File: src/rtl/branch_checkpoint_ctrl.sv
// Multi-slot in-order branch checkpoint store between rename and branch recovery.
// Allocation grant is combinational (same cycle); restore pulse/squash mask one cycle after an accepted mispredict.
// Rename is stalled while the store is full or while a recovery window is open.
//
// Ports:
//   clk, rst                      clock, synchronous active-high reset
//   alloc_req / alloc_gnt / id    rename branch checkpoint request, grant and granted slot (tail)
//   ckpt_*_in                     snapshot written into the granted slot
//   resolve_valid/id/mispredict   branch resolution event
//   flush                         discard every checkpoint, no restore pulse
//   restore_*                     registered one-cycle restore pulse, data and squash mask
//   stall, free_count             rename hold and number of free slots
module branch_checkpoint_ctrl #(
    parameter int  NUM_CKPT       = 4,
    parameter int  NUM_ARCH_REGS  = 32,
    parameter int  PHYS_REG_BITS  = 7,
    parameter int  ROB_BITS       = 5,
    parameter int  RECOVER_CYCLES = 2,
    localparam int CKPT_BITS      = $clog2(NUM_CKPT),
    localparam int MAP_BITS       = NUM_ARCH_REGS * PHYS_REG_BITS
) (
    input  logic                     clk,
    input  logic                     rst,
    input  logic                     alloc_req,
    input  logic [MAP_BITS-1:0]      ckpt_map_in,
    input  logic [PHYS_REG_BITS-1:0] ckpt_freelist_ptr_in,
    input  logic [ROB_BITS-1:0]      ckpt_rob_tag_in,
    output logic                     alloc_gnt,
    output logic [CKPT_BITS-1:0]     alloc_id,
    input  logic                     resolve_valid,
    input  logic [CKPT_BITS-1:0]     resolve_id,
    input  logic                     resolve_mispredict,
    input  logic                     flush,
    output logic                     restore_valid,
    output logic [MAP_BITS-1:0]      restore_map_table,
    output logic [PHYS_REG_BITS-1:0] restore_freelist_ptr,
    output logic [ROB_BITS-1:0]      restore_rob_tag,
    output logic [NUM_CKPT-1:0]      squash_mask,
    output logic                     stall,
    output logic [CKPT_BITS:0]       free_count
);

    localparam int WAIT_BITS = (RECOVER_CYCLES > 1) ? $clog2(RECOVER_CYCLES) : 1;
    localparam logic [CKPT_BITS:0] FULL = (CKPT_BITS+1)'(NUM_CKPT);

    typedef enum logic [1:0] {IDLE, RESTORE, WAIT} state_t;

    state_t                     state;
    logic [WAIT_BITS-1:0]       wait_cnt;
    logic [NUM_CKPT-1:0]        slot_valid;
    logic [NUM_CKPT-1:0]        slot_done;
    logic [MAP_BITS-1:0]        slot_map [NUM_CKPT];
    logic [PHYS_REG_BITS-1:0]   slot_fl  [NUM_CKPT];
    logic [ROB_BITS-1:0]        slot_rob [NUM_CKPT];
    logic [CKPT_BITS-1:0]       head;
    logic [CKPT_BITS-1:0]       tail;
    logic [CKPT_BITS:0]         count;

    logic                       mispredict;
    logic                       resolve_ok;
    logic                       retire;
    logic [CKPT_BITS-1:0]       mp_age;
    logic [NUM_CKPT-1:0]        squash_next;

    assign mispredict = resolve_valid && resolve_mispredict && slot_valid[resolve_id];
    assign resolve_ok = resolve_valid && !resolve_mispredict && slot_valid[resolve_id];
    // done is read from the register, so a slot resolved this cycle retires next cycle at the earliest
    assign retire     = slot_valid[head] && slot_done[head];
    assign alloc_gnt  = alloc_req && (state == IDLE) && (count < FULL) && !mispredict && !flush;
    assign alloc_id   = tail;
    assign stall      = (state != IDLE) || (count == FULL);
    assign free_count = FULL - count;

    // Age relative to head: the mispredicted slot and everything younger that is still live is squashed.
    assign mp_age = resolve_id - head;

    always_comb begin
        logic [CKPT_BITS-1:0] age;
        age         = '0;
        squash_next = '0;
        for (int i = 0; i < NUM_CKPT; i++) begin
            age            = CKPT_BITS'(i) - head;
            squash_next[i] = slot_valid[i] && (age >= mp_age);
        end
    end

    always_ff @(posedge clk) begin
        if (rst) begin
            state                <= IDLE;
            wait_cnt             <= '0;
            slot_valid           <= '0;
            slot_done            <= '0;
            head                 <= '0;
            tail                 <= '0;
            count                <= '0;
            restore_valid        <= 1'b0;
            restore_map_table    <= '0;
            restore_freelist_ptr <= '0;
            restore_rob_tag      <= '0;
            squash_mask          <= '0;
        end else if (flush) begin
            state         <= IDLE;
            wait_cnt      <= '0;
            slot_valid    <= '0;
            slot_done     <= '0;
            head          <= '0;
            tail          <= '0;
            count         <= '0;
            restore_valid <= 1'b0;
            squash_mask   <= '0;
        end else if (mispredict) begin
            // Retire and allocation are held off for this cycle; head is unchanged so the
            // surviving occupancy is simply the distance from head to the mispredicted slot.
            restore_valid        <= 1'b1;
            restore_map_table    <= slot_map[resolve_id];
            restore_freelist_ptr <= slot_fl[resolve_id];
            restore_rob_tag      <= slot_rob[resolve_id];
            squash_mask          <= squash_next;
            slot_valid           <= slot_valid & ~squash_next;
            slot_done            <= slot_done & ~squash_next;
            tail                 <= resolve_id;
            count                <= {1'b0, mp_age};
            state                <= RESTORE;
            wait_cnt             <= '0;
        end else begin
            restore_valid <= 1'b0;
            squash_mask   <= '0;

            if (resolve_ok) begin
                slot_done[resolve_id] <= 1'b1;
            end
            if (retire) begin
                slot_valid[head] <= 1'b0;
                slot_done[head]  <= 1'b0;
                head             <= head + 1'b1;
            end
            if (alloc_gnt) begin
                slot_valid[tail] <= 1'b1;
                slot_done[tail]  <= 1'b0;
                slot_map[tail]   <= ckpt_map_in;
                slot_fl[tail]    <= ckpt_freelist_ptr_in;
                slot_rob[tail]   <= ckpt_rob_tag_in;
                tail             <= tail + 1'b1;
            end
            count <= count + (CKPT_BITS+1)'(alloc_gnt) - (CKPT_BITS+1)'(retire);

            // RESTORE is the first stall cycle; WAIT covers the remaining RECOVER_CYCLES-1.
            case (state)
                RESTORE: begin
                    if (RECOVER_CYCLES > 1) begin
                        state    <= WAIT;
                        wait_cnt <= WAIT_BITS'(1);
                    end else begin
                        state <= IDLE;
                    end
                end
                WAIT: begin
                    if (wait_cnt == WAIT_BITS'(RECOVER_CYCLES - 1)) begin
                        state <= IDLE;
                    end else begin
                        wait_cnt <= wait_cnt + 1'b1;
                    end
                end
                default: state <= IDLE;
            endcase
        end
    end

endmodule

File: config.mk
export PLATFORM = asap7
export DESIGN_NAME = branch_checkpoint_ctrl
export DESIGN_NICKNAME = d
export VERILOG_FILES = /design/src/rtl/branch_checkpoint_ctrl.sv
export SDC_FILE = /design/constraint.sdc
export NUM_CORES = 1
export LEC_CHECK = 0
export BUFFER_PORTS_ARGS = -buffer_cell BUFx2_ASAP7_75t_R
export CAP_MARGIN = 10
export CORE_MARGIN = 2.5
export CORE_UTILIZATION = 40
export CORNER = TC
export CTS_CLUSTER_SIZE = 30
export DETAILED_ROUTE_END_ITERATION = 10
export GPL_TIMING_DRIVEN = 0
export PLACE_DENSITY_LB_ADDON = 0.1
export REMOVE_ABC_BUFFERS = 1
export SYNTH_ARGS = -nofsm -noshare
export SYNTH_HDL_FRONTEND = slang
export SYNTH_SLANG_ARGS = --single-unit
File: constraint.sdc
# times in ps, capacitances in fF
create_clock -name clk -period 580 [get_ports clk]
set_input_delay 116 -clock clk [delete_from_list [all_inputs] [get_ports clk]]
set_output_delay 116 -clock clk [all_outputs]
set_load 1 [all_outputs]
* Word level (Yosys, flattened, before mapping)
Memories as Yosys holds them, arrays and structs flattened. A register that Yosys moved wholly into a read port is not among the register bits.
Cells that the tools add are included.
** Operators by class
- Bitwise gates (word level) :: 12
- $add $sub $neg :: 11
- Reductions and logical operators :: 29
- Multiplexer cells :: 42
- Equality and inequality tests :: 5
- $lt $le $gt $ge :: 11
** Operators with widths (number)
- $mux 4 :: 16
- $and 4x4->4 :: 5
- $logic_and 1x1->1 :: 16
- $mux 1 :: 14
- $not 4->4 :: 3
- $lt 2x3->1 const B :: 3
- $ge 2x2->1 :: 4
- $mux 2 :: 4
- $or 4x4->4 :: 2
- $bmux 1 s2 :: 3
- $demux 1 s2 :: 3
- $ge 2x1->1 const B :: 3
- $reduce_bool 2->1 :: 3
- $reduce_or 3->1 :: 2
- $add 2x1->2 const B :: 2
- $pmux 2 s2 :: 1
- $reduce_and 2->1 :: 2
- $sub 1x2->2 const A :: 2
- $sub 2x2->2 const A :: 2
- $add 3x1->3 :: 1
- $eq 3x3->1 const B :: 1
- $logic_not 1->1 :: 3
- $lt 3x3->1 const B :: 1
- $ne 3x3->1 const B :: 1
- 12 further kinds :: 13
** Word-level totals
- Output and inout port bits :: 248
- Memory bits (writable) :: 944
- Memories :: 3
- Flip-flop bits (word level) :: 23
** Memory list
- slot_map :: words 4, width 224, rd ports 1, clocked after Yosys merged registers in 1, write ports 1, RTL line 52 : logic [MAP_BITS-1:0] slot_map [NUM_CKPT];
- slot_fl :: words 4, width 7, rd ports 1, clocked after Yosys merged registers in 1, write ports 1, RTL line 53 : logic [PHYS_REG_BITS-1:0] slot_fl [NUM_CKPT];
- slot_rob :: words 4, width 5, rd ports 1, clocked after Yosys merged registers in 1, write ports 1, RTL line 54 : logic [ROB_BITS-1:0] slot_rob [NUM_CKPT];

* Longest topological paths before layout
Gate-level depths: netlist of run 1.
- Word-level depth :: 17
- Gate-level depth with buffers :: 11
- Gate-level depth less buffers :: 9

* Worst setup path after synthesis of run 1
Ideal clock, no wire load.
- Path type :: input-to-reg
- From :: in resolve_id[1]
- To :: reg count[2]
- Arrival :: 414.7 ps
- Required time :: 559.7 ps
- Library setup time :: 20.3 ps
- Buffers on the path :: 3
- Slack :: 144.9 ps
- Stages on the path :: 11
- Cells stage by stage :: BUFx3 > NAND2x1 > OA211x2 > OA21x2 > BUFx4f > BUFx2 > AOI211x1 > FAx1 > XNOR2x2 > XNOR2x2 > AND3x1
** Between the ends
- Word-level cells in the longest chain between the ends :: 8
- Elaborated cells between the ends (all ways) :: 9
- Those cells by class :: add/sub: 2; mux: 2; reduce/logical: 5
** RTL lines
- from (decl) :: RTL line 31 : input logic [CKPT_BITS-1:0] resolve_id,
- $bmux 1 s2 (*) :: RTL line 65 : assign mispredict = resolve_valid && resolve_mispredict && slot_valid[resolve_id];
- $mux 1 (not written as such) (*) :: RTL line 65
- $logic_and 1x1->1 (*) :: RTL line 65
- $logic_not 1->1 :: RTL line 69 : assign alloc_gnt = alloc_req && (state == IDLE) && (count < FULL) && !mispredict && !flush;
- $logic_and 1x1->1 (2 in series) :: RTL line 69
- $add 3x1->3 :: RTL line 145 : count <= count + (CKPT_BITS+1)'(alloc_gnt) - (CKPT_BITS+1)'(retire);
- $sub 3x1->3 :: RTL line 145
- to (signal assigned) :: RTL line 122 : count <= {1'b0, mp_age};
- to (signal assigned) :: RTL line 145
- to (decl) :: RTL line 57 : logic [CKPT_BITS:0] count;
Every way passes the cells marked *; elsewhere a longest branch is shown, timed or not. The select of a mux whose other input is x is not followed.
A chain may end at the register's enable or synchronous reset.

* Worst setup path after layout of run 1
- From :: in resolve_id[1]
- To :: reg restore_map_table[195] (read register of slot_map)
** Between the ends
- Word-level cells in the longest chain between the ends :: 4
** RTL lines
- $bmux 1 s2 :: RTL line 65
- $mux 1 (not written as such) :: RTL line 65
- $logic_and 1x1->1 :: RTL line 65
- $reduce_and 2->1 (no line)
- to (decl) :: RTL line 35 : output logic [MAP_BITS-1:0] restore_map_table,
Several ways; a longest one is shown, not always the timed one. The select of a mux whose other input is x is not followed.

==> impl_metrics.env, run 1 <==
export IMPL_status="finished with violations"
export IMPL_violations="setup timing"
export IMPL_viasPerCell=7.56
export IMPL_fin_skew_ps=11.3
export IMPL_ys_warn_count=1
export IMPL_detail_route_wl_per_cell_um=2.76
export IMPL_hp_class="primary input to register"
export IMPL_m4_length_um=1760
export IMPL_ys_top_cells_by_area="DFFHQNx1 46%, NAND2x1 16%, OA21x2 13%"
export IMPL_syn_inst=5828
export IMPL_setup_viol=42
export IMPL_ir_worst_vdd_mv=5.99
export IMPL_initial_core_util=0.404
export IMPL_finalSetupTns_ps=-907
export IMPL_use_m4=0.0385
export IMPL_syn_area_um2=760
export IMPL_min_period_ps=618
export IMPL_coreArea_um2=1880
export IMPL_die_h_um=48.6
export IMPL_antennaDiodeCount=0
export IMPL_end_kind="register"
export IMPL_crit_path_end="restore_map_table[195]$_SDFFE_PP0P_"
export IMPL_gp_congestion=0.531
export IMPL_synth_flop_cell="DFFHQNx1"
export IMPL_clockBufferDepth=3
export IMPL_top_usage_layer="M2"
export IMPL_grt_max_degree=105
export IMPL_clockRootBuffer="BUFx16f"
export IMPL_max_slew_margin_rel=0.0769
export IMPL_criticalPathCategory="primary input to register"
export IMPL_seq_area_frac_synth=0.462
export IMPL_tightest_slew_ps=295
export IMPL_hold_buffers=0
export IMPL_clock_fmax_mhz=1620
export IMPL_worstSetupStartpointType="primary input"
export IMPL_die_area_um2=2360
export IMPL_drtIter0Drc=896
export IMPL_use_m3=0.147
export IMPL_layout_setup_ws_ps=-38.3
export IMPL_crit_chain="BUFx8 > BUFx24 > BUFx24 > BUFx24 > BUFx24 > BUFx24 > BUFx16f > OA211x2 > OR3x1 > OA211x2"
export IMPL_nets=6366
export IMPL_yosysMostFrequentCell="NAND2x1"
export IMPL_cts_num_sinks=1203
export IMPL_synth_top_cell_area_share=0.462
export IMPL_power_leakage_nw=887
export IMPL_cp_slowest_cell="BUFx16f"
export IMPL_power_density_nw_per_um2=7380
export IMPL_critPathArrivalTime_ps=701
export IMPL_drv_cap=0
export IMPL_grt_pass1_wl_um=25800
export IMPL_drt_total_wl_um=18100
export IMPL_track_usage=0.0860
export IMPL_critPathMaxFanout=97
export IMPL_m2_length_um=7900
export IMPL_cpPeakStageDelay_ps=74
export IMPL_async_flop_share=0
export IMPL_cts_tree="done"
export IMPL_startpoint="resolve_id[1]"
export IMPL_place_detailed_hpwl_um=11400
export IMPL_portBuffers=491
export IMPL_synth_seq_cells=1203
export IMPL_dr_pass1_iters=4
export IMPL_synthTopCellsByCount="1,428 x NAND2x1, 1,203 x DFFHQNx1, 954 x OA21x2"
export IMPL_ant_nets=0
export IMPL_vias=49600
export IMPL_slew_violations=0
export IMPL_clk_pin_slew_worst_paths_ps=17
export IMPL_numCtsBuffers=69
export IMPL_hold_violations=0
export IMPL_crit_top_cell="BUFx24"
export IMPL_area_growth_pct=12.7
export IMPL_wl_m3_um=7450
export IMPL_io_pins=492
export IMPL_total_power_mw=6.32
export IMPL_drc=0
export IMPL_timing_reg2reg_setup_slack_ps=34
export IMPL_layout_drive_gt1_share=0.406
export IMPL_grt_overflow_total=0
export IMPL_cts_max_level=3
export IMPL_avgSynthCellArea_um2=0.130
export IMPL_rows=160
export IMPL_required_ps=662
export IMPL_synth_top_cell_by_area="DFFHQNx1"
export IMPL_reg2reg_depth=11
export IMPL_first_global_vias=42900
export IMPL_die_w_um=48.6
export IMPL_synth_cell_type_count=33
export IMPL_clk_latency_ps=97
export IMPL_finalCritPeriodShare=1.07
export IMPL_r2r_end="slot_map[1][52]$_DFFE_PP_"
export IMPL_m2_usage=0.209
export IMPL_r2r_start="state[1]$_SDFFE_PP0P_"
critical path, delay by kind of cell:
kind	cells	cell delay (ps)
and+or+nand+nor	1	30
AOI/OAI and AO/OA	2	73
buffers and inverters	7	306
metrics by stage:
step / instances / instance area, um2 / utilization / setup WS, ps / hold WS (ps)
after floorplan: 5370 / 720 / - / -1651 / 60.8
after global placement: 6262 / 767 / 0.408 / -4205 / 64.2
after detailed placement: 6396 / 809 / 0.430 / -277 / 63.5
after CTS: 6530 / 849 / 0.452 / 4.91 / 25.5
after global routing: 6571 / 856 / 0.455 / -6.32 / 33.4
final: 6571 / 856 / 0.455 / -38.3 / 46.1
power by group:
group	switching, mW	internal (mW)	total (mW)
clock network	0.894	1.42	2.32
logic	0.360	0.569	0.930
registers	0.179	2.89	3.07
total	1.43	4.89	6.32
metal layers:
layer  vias up  share of wire
M7           -              0
M6           0              0
M5           0          0.055
M4         419          0.097
M3        1921           0.41
M2       27700           0.44
M1       19600              -
what timing repair did:
action,in CTS,in global routing
pin swaps,6,6
setup buffers,10,25
setup endpoints to repair,978,364
resized for setup,11,22
gates cloned,5,23
sequential cells by signal, indices dropped and copies added, names as in the netlist:
register and flops:
count 3, slot_fl 28, restore_rob_tag 5, restore_freelist_ptr 7, squash_mask 4, restore_map_table 224
restore_valid 1, state 2, alloc_id 2, wait_cnt 1, slot_map 896, slot_valid 4
head 2, slot_rob 20, slot_done 4
cell type report:
cell class,count,area (um2)
timing repair buffer,677,85.2
tap,401,11.7
multi-input combinational,3429,337
sequential,1203,351
fill,9207,1020
clock buffer,108,36.9
inverter,739,32.8
timing repair inverter,2,0.233
clock inverter,12,1.22
layout by cell type, fill, tap and decap left out, types with 2 or more instances in the layout:
master	instances
OA211x2	715
BUFx16f	93
INVx1	737
BUFx24	88
NOR3x1	2
AND2x2	8
BUFx12	5
OA21x2	955
DFFHQNx1	1203
AND4x1	4
INVx6	2
NAND2x2	8
BUFx6f	9
XOR2x2	2
AO22x1	4
BUFx8	9
AO21x1	6
INVx3	9
NAND2x1	1420
AND3x1	8
OR3x4	2
BUFx4f	10
AOI211x1	3
BUFx2	499
XNOR2x2	7
BUFx12f	17
AOI21x1	4
AND5x1	2
BUFx3	30
NOR2x1	8
OR3x1	251
OR2x2	4
OAI21x1	5
BUFx10	25
OR4x1	2
cells by family (layout without fill, tap and decap cells):
kind of cell / after synthesis / in the layout / synth area share
buf+inv: 1197 / 1538 / 0.0953
flops: 1203 / 1203 / 0.462
simple gates: 1723 / 1723 / 0.199
xor+xnor: 9 / 9 / 0.00190
fa+ha+maj: 2 / 2 / 0.000441
compound gates: 1694 / 1695 / 0.242
how the worst min path moves through the flow:
stage | slack (ps) | cells past startpoint | endpoint | from
floorplan | 61 | 1 | slot_valid[0]$_SDFF_PP0_ | slot_valid[0]$_SDFF_PP0_
global placement | 64 | 1 | slot_valid[0]$_SDFF_PP0_ | slot_valid[0]$_SDFF_PP0_
detailed placement | 64 | 1 | slot_valid[0]$_SDFF_PP0_ | slot_valid[0]$_SDFF_PP0_
CTS | 26 | 2 | slot_map[2][134]$_DFFE_PP_ | ckpt_map_in[134]
global route | 33 | 2 | slot_map[3][134]$_DFFE_PP_ | ckpt_map_in[134]
finish | 46 | 2 | slot_map[0][161]$_DFFE_PP_ | ckpt_map_in[161]
No activity file was read; power rests on OpenSTA's default activity.
==> run 2: changes to the inputs <==
--- a/config.mk
+++ b/config.mk
@@ -15,6 +15,7 @@
 export GPL_TIMING_DRIVEN = 0
 export PLACE_DENSITY_LB_ADDON = 0.1
 export REMOVE_ABC_BUFFERS = 1
+export SETUP_SLACK_MARGIN = 20.0
 export SYNTH_ARGS = -nofsm -noshare
 export SYNTH_HDL_FRONTEND = slang
 export SYNTH_SLANG_ARGS = --single-unit
==> impl_metrics.env, run 2 (same netlist as run 1, synthesis figures left out) <==
export IMPL_status="completed"
export IMPL_track_usage=0.0865
export IMPL_viasPerCell=7.58
export IMPL_portBuffers=491
export IMPL_clockPowerShare=0.366
export IMPL_largest_register_ffs=896
export IMPL_drc=0
export IMPL_drv_cap=0
export IMPL_first_global_vias=43000
export IMPL_required_ps=659
export IMPL_power_leakage_nw=923
export IMPL_antennaDiodeCount=0
export IMPL_drt_total_wl_um=18800
export IMPL_initial_core_util=0.404
export IMPL_mostFrequentLayoutCell="NAND2x1"
export IMPL_numCtsBuffers=69
export IMPL_vias=50600
export IMPL_rsz0062_at_grt="yes"
export IMPL_end_kind="register"
export IMPL_drtIter0Drc=980
export IMPL_slew_violations=0
export IMPL_cts_max_level=3
export IMPL_switching_share=0.227
export IMPL_place_detailed_hpwl_um=11400
export IMPL_finalSetupTns_ps=0
export IMPL_ir_worst_vdd_mv=5.10
export IMPL_final_cell_mix="1,402 x NAND2x1, 1,203 x DFFHQNx1, 955 x OA21x2"
export IMPL_dr_pass1_iters=4
export IMPL_min_period_ps=554
export IMPL_die_area_um2=2360
export IMPL_worstSetupStartpointType="primary input"
export IMPL_top_regs="slot_map: 896 flops, restore_map_table: 224 flops, slot_fl: 28 flops"
export IMPL_grt_overflow_total=0
export IMPL_p_int_mw=4.90
export IMPL_clockBufferDepth=3
export IMPL_layout_setup_ws_ps=26.5
export IMPL_hp_class="primary input to register"
export IMPL_grt_pass1_wl_um=25900
export IMPL_die_w_um=48.6
export IMPL_comb_power_share=0.149
export IMPL_power_density_nw_per_um2=7270
export IMPL_hold_buffers=0
export IMPL_tightest_slew_ps=312
export IMPL_critPathMaxFanout=53
export IMPL_ant_nets=0
export IMPL_coreArea_um2=1880
export IMPL_critPathArrivalTime_ps=632
export IMPL_hold_violations=0
export IMPL_cts_tree="done"
export IMPL_detail_route_wl_per_cell_um=2.82
export IMPL_seqPwrFrac=0.485
export IMPL_power_switching_mw=1.44
export IMPL_m2_length_um=8220
export IMPL_io_pins=492
export IMPL_fin_skew_ps=11.1
export IMPL_die_h_um=48.6
export IMPL_m4_length_um=1840
export IMPL_gp_congestion=0.531
export IMPL_finalCritPeriodShare=0.954
export IMPL_wl_m3_um=7770
export IMPL_rows=160
export IMPL_criticalPathCategory="primary input to register"
export IMPL_place_ws_ps=-277
export IMPL_grt_max_degree=105
export IMPL_max_slew_margin_rel=0.0257
export IMPL_clockRootBuffer="BUFx16f"
export IMPL_setup_viol=0
export IMPL_largest_register="slot_map"
export IMPL_clk_pin_slew_worst_paths_ps=19
export IMPL_area_growth_pct=14.7
export IMPL_nets=6471
export IMPL_cts_num_sinks=1203
export IMPL_clock_fmax_mhz=1810
export IMPL_clk_latency_ps=97
export IMPL_layout_drive_gt1_share=0.419
[run 2: layout make-up]
| type | count | area, um2 |
|---|---|---|
| fillers | 9265 | 1010 |
| flip-flops and latches | 1203 | 351 |
| multi-input cells | 3429 | 338 |
| repair buffers | 782 | 99.5 |
| clock buffers | 108 | 36.9 |
| inverters | 739 | 32.8 |
| well taps | 401 | 11.7 |
| clock inverters | 12 | 1.22 |
| repair inverters | 2 | 0.233 |
[run 2: what timing repair did]
action / CTS / global route
endpoints found under the setup margin: 1063 / 484
hold endpoints to repair: 0 / 0
setup buffers: 18 / 90
gates cloned: 7 / 46
pin swaps: 7 / 9
gates resized for setup: 13 / 58
[run 2: routing by layer]
| metal | track usage | part of all wire |
|---|---|---|
| M3 | 0.148 | 0.41 |
| M7 | 0 | 0 |
| M2 | 0.210 | 0.44 |
| M6 | 0 | 0 |
| M5 | 0.0314 | 0.053 |
| M4 | 0.0387 | 0.098 |
[run 2: critical path: stages]
cell and delay [ps]:
BUFx16f 20, BUFx24 34, BUFx24 25, CKINVDCx16 15, OA211x2 42, OA21x2 32
OR3x4 56, BUFx16f 27, BUFx12f 24, BUFx16f 22, BUFx16f 29, BUFx3 31
BUFx16f 34, NAND2x1 19, OA21x2 23
[run 2: power groups by stage]
stage / Clock [mW] / Combinational, mW / Sequential (mW)
floorplan: 0 / 0.784 / 3.12
global placement: 0 / 1.06 / 3.13
detailed placement: 0 / 0.908 / 3.15
CTS: 2.35 / 0.919 / 3.07
global route: 2.42 / 1.00 / 3.08
finish: 2.32 / 0.945 / 3.07
[run 2: worst paths after layout]
check,startpoint,to,slack [ps],cells after the start
min reg2reg,slot_valid[0]$_SDFF_PP0_,slot_valid[0]$_SDFF_PP0_,65,1
max reg2reg,state[1]$_SDFFE_PP0P_,slot_map[2][169]$_DFFE_PP_,53,12
max,resolve_id[0],slot_map[2][169]$_DFFE_PP_,26,15
min,ckpt_map_in[10],slot_map[0][10]$_DFFE_PP_,45,2
[run 2: through the flow]
stage / instance area (um2) / util / instances / total power, mW / hold slack [ps]
global route: 872 / 0.464 / 6676 / 6.51 / 33.4
global placement: 767 / 0.408 / 6262 / 4.19 / 64.2
finish: 872 / 0.464 / 6676 / 6.34 / 45.3
detailed placement: 809 / 0.430 / 6396 / 4.06 / 63.5
CTS: 851 / 0.452 / 6541 / 6.35 / 25.5
floorplan: 720 / - / 5370 / 3.90 / 60.8
==> run 3: changes to the inputs <==
--- a/config.mk
+++ b/config.mk
@@ -5,12 +5,13 @@
 export SDC_FILE = /design/constraint.sdc
 export NUM_CORES = 1
 export LEC_CHECK = 0
+export ABC_AREA = 1
 export BUFFER_PORTS_ARGS = -buffer_cell BUFx2_ASAP7_75t_R
 export CAP_MARGIN = 10
 export CORE_MARGIN = 2.5
 export CORE_UTILIZATION = 40
 export CORNER = TC
-export CTS_CLUSTER_SIZE = 30
+export CTS_CLUSTER_DIAMETER = 10
 export DETAILED_ROUTE_END_ITERATION = 10
 export GPL_TIMING_DRIVEN = 0
 export PLACE_DENSITY_LB_ADDON = 0.1
==> impl_metrics.env, run 3 <==
export IMPL_async_flop_share=0
export IMPL_layout_setup_ws_ps=38.0
export IMPL_nets=5823
export IMPL_cpPeakStageDelay_ps=74
export IMPL_crit_top_cell="BUFx6f"
export IMPL_synthSimpleGateAreaFrac=0.247
export IMPL_syn_inst=5213
export IMPL_cts_tree="done"
export IMPL_setup_viol=0
export IMPL_critPathArrivalTime_ps=631
export IMPL_place_detailed_hpwl_um=14600
export IMPL_critPathMaxFanout=11
export IMPL_cts_max_level=3
export IMPL_p_int_mw=4.73
export IMPL_tightest_slew_ps=227
export IMPL_ys_top_cells_by_area="DFFHQNx1 43%, NAND3x1 19%, OAI21x1 14%"
export IMPL_synth_flop_cell="DFFHQNx1"
export IMPL_dp_cells=5916
export IMPL_rsz0062_at_grt="no"
export IMPL_synth_seq_cells=1203
export IMPL_ant_nets=0
export IMPL_hp_class="primary input to register"
export IMPL_rows=166
export IMPL_dr_pass1_iters=4
export IMPL_vias=51900
export IMPL_clockBufferDepth=3
export IMPL_antennaDiodeCount=0
export IMPL_portBuffers=491
export IMPL_grt_max_degree=70
export IMPL_fin_skew_ps=12.8
export IMPL_hold_violations=0
export IMPL_crit_chain="INVx1 > OR4x2 > AOI21x1 > BUFx6f > AND3x4 > BUFx10 > BUFx10 > BUFx6f > BUFx6f > BUFx10 > BUFx6f > BUFx10 > BUFx6f > OAI21x1"
export IMPL_track_usage=0.100
export IMPL_cp_slowest_cell="OR4x2"
export IMPL_seq_area_frac_synth=0.431
export IMPL_status="completed"
export IMPL_synth_top_cell_area_share=0.431
export IMPL_min_period_ps=542
export IMPL_power_leakage_nw=937
export IMPL_clockPowerShare=0.400
export IMPL_final_cell_mix="1,203 x DFFHQNx1, 959 x OAI21x1, 945 x NAND3x1"
export IMPL_design_area_um2=936
export IMPL_finalCritPeriodShare=0.934
export IMPL_avgSynthCellArea_um2=0.156
export IMPL_drv_cap=0
export IMPL_detail_route_wl_per_cell_um=3.55
export IMPL_syn_area_um2=814
export IMPL_cts_num_sinks=1203
export IMPL_synth_comb_area_leader="compound AO/OA/AOI/OAI gates"
export IMPL_grt_overflow_total=0
export IMPL_power_density_nw_per_um2=6620
export IMPL_synth_cell_type_count=29
export IMPL_ys_warn_count=1
export IMPL_reg2reg_depth=14
export IMPL_die_area_um2=2510
export IMPL_io_pins=492
export IMPL_worstSetupStartpointType="register"
export IMPL_largest_register_ffs=896
export IMPL_final_instance_count_excl_fill=6050
export IMPL_die_h_um=50.1
export IMPL_yosysMostFrequentCell="DFFHQNx1"
export IMPL_clock_fmax_mhz=1850
export IMPL_required_ps=669
export IMPL_synthTopCellsByCount="1,203 x DFFHQNx1, 959 x OAI21x1, 945 x NAND3x1"
export IMPL_drt_total_wl_um=21500
export IMPL_synth_xor_area_frac=0.00138
export IMPL_comb_power_share=0.104
export IMPL_clockRootBuffer="BUFx16f"
export IMPL_top_regs="slot_map: 896 flops, restore_map_table: 224 flops, slot_fl: 28 flops"
export IMPL_place_area_um2=892
export IMPL_power_switching_mw=1.46
export IMPL_first_global_vias=47100
export IMPL_layout_drive_gt1_share=0.253
export IMPL_synth_compound_area_frac=0.253
export IMPL_drtIter0Drc=872
export IMPL_initial_core_util=0.403
export IMPL_clk_latency_ps=103
export IMPL_synth_adder_area_share=0.000251
export IMPL_gp_congestion=0.527
export IMPL_viasPerCell=8.57
export IMPL_area_growth_pct=15.0
export IMPL_clk_pin_slew_worst_paths_ps=22
export IMPL_ir_worst_vdd_mv=3.11
export IMPL_synth_top_cell_by_area="DFFHQNx1"
export IMPL_numCtsBuffers=73
export IMPL_max_slew_margin_rel=0.291
export IMPL_end_kind="register"
export IMPL_post_route_util=0.464
export IMPL_place_ws_ps=-89.6
export IMPL_hold_path_depth=3
export IMPL_seqPwrFrac=0.495
export IMPL_coreArea_um2=2020
export IMPL_mostFrequentLayoutCell="DFFHQNx1"
export IMPL_largest_register="slot_map"
export IMPL_drc=0
export IMPL_grt_pass1_wl_um=31000
export IMPL_criticalPathCategory="register to register"
export IMPL_die_w_um=50.1
export IMPL_slew_violations=0
export IMPL_switching_share=0.236
run 3: layout make-up:
class,count,area [um2]
Clock inverter,14,2.81
Inverter,290,13.1
Sequential cell,1203,351
Multi-Input combinational cell,3217,409
Clock buffer,117,39.6
Tap cell,416,12.1
Timing Repair Buffer,793,109
Fill cell,9469,1080
run 3: timing repair:
item	in CTS	in global routing
endpoints found under the setup margin	82	122
pin swaps	0	1
setup buffers	0	3
hold endpoints to repair	0	0
resized for setup	5	11
hold buffers	0	0
run 3: worst paths after layout:
kind                                                 from                         to  slack (ps)
worst min-delay path                      ckpt_map_in[47]  slot_map[3][47]$_DFFE_PP_          49
worst min register to register  slot_map[2][99]$_DFFE_PP_  slot_map[2][99]$_DFFE_PP_          51
worst max register to register      state[1]$_SDFFE_PP0P_  slot_map[3][80]$_DFFE_PP_          38
worst max-delay path                state[1]$_SDFFE_PP0P_  slot_map[3][80]$_DFFE_PP_          38
run 3: routing by layer:
layer | vias up | routed length (um) | track usage
M1 | 19000 | - | -
M2 | 30100 | 9130 | 0.244
M3 | 2263 | 9350 | 0.182
M4 | 447 | 1850 | 0.0322
M5 | 10 | 1170 | 0.0335
M6 | 0 | 0 | 0
M7 | - | 0 | 0
run 3: per-stage QoR:
step / hold slack [ps] / setup TNS, ps / total power, mW
6_report: 49.2 / 0 / 6.19
5_1_grt: 42.3 / 0 / 6.33
4_1_cts: 31.1 / 0 / 6.23
3_5_place_dp: 51.1 / -17043 / 3.80
3_3_place_gp: 50.9 / - / 3.96
2_1_floorplan: 50.0 / -6148370 / 3.71
run 3: power groups by stage:
stage,combinational [mW],clock [mW],sequential [mW]
after floorplan,0.592,0,3.12
after global placement,0.818,0,3.14
after detailed placement,0.649,0,3.15
after CTS,0.650,2.51,3.07
after global routing,0.678,2.58,3.08
final,0.646,2.48,3.07
run 3: critical path, delay by kind of cell (launching register included):
family	cells	cell delay, ps
DFF	1	61
buffers and inverters	10	273
and+or+nand+nor	2	112
AOI/OAI and AO/OA	2	49
run 3: logic make-up (layout without fill, tap and decap cells):
family                   count (synthesis)  count (layout)
flip-flops                            1203            1203
buffers and inverters                  793            1214
adder cells (fa/ha/maj)                  1               1
AO/OA/AOI/OAI                         1702            1702
AND/OR/NAND/NOR                       1507            1507
XOR/XNOR                                 7               7
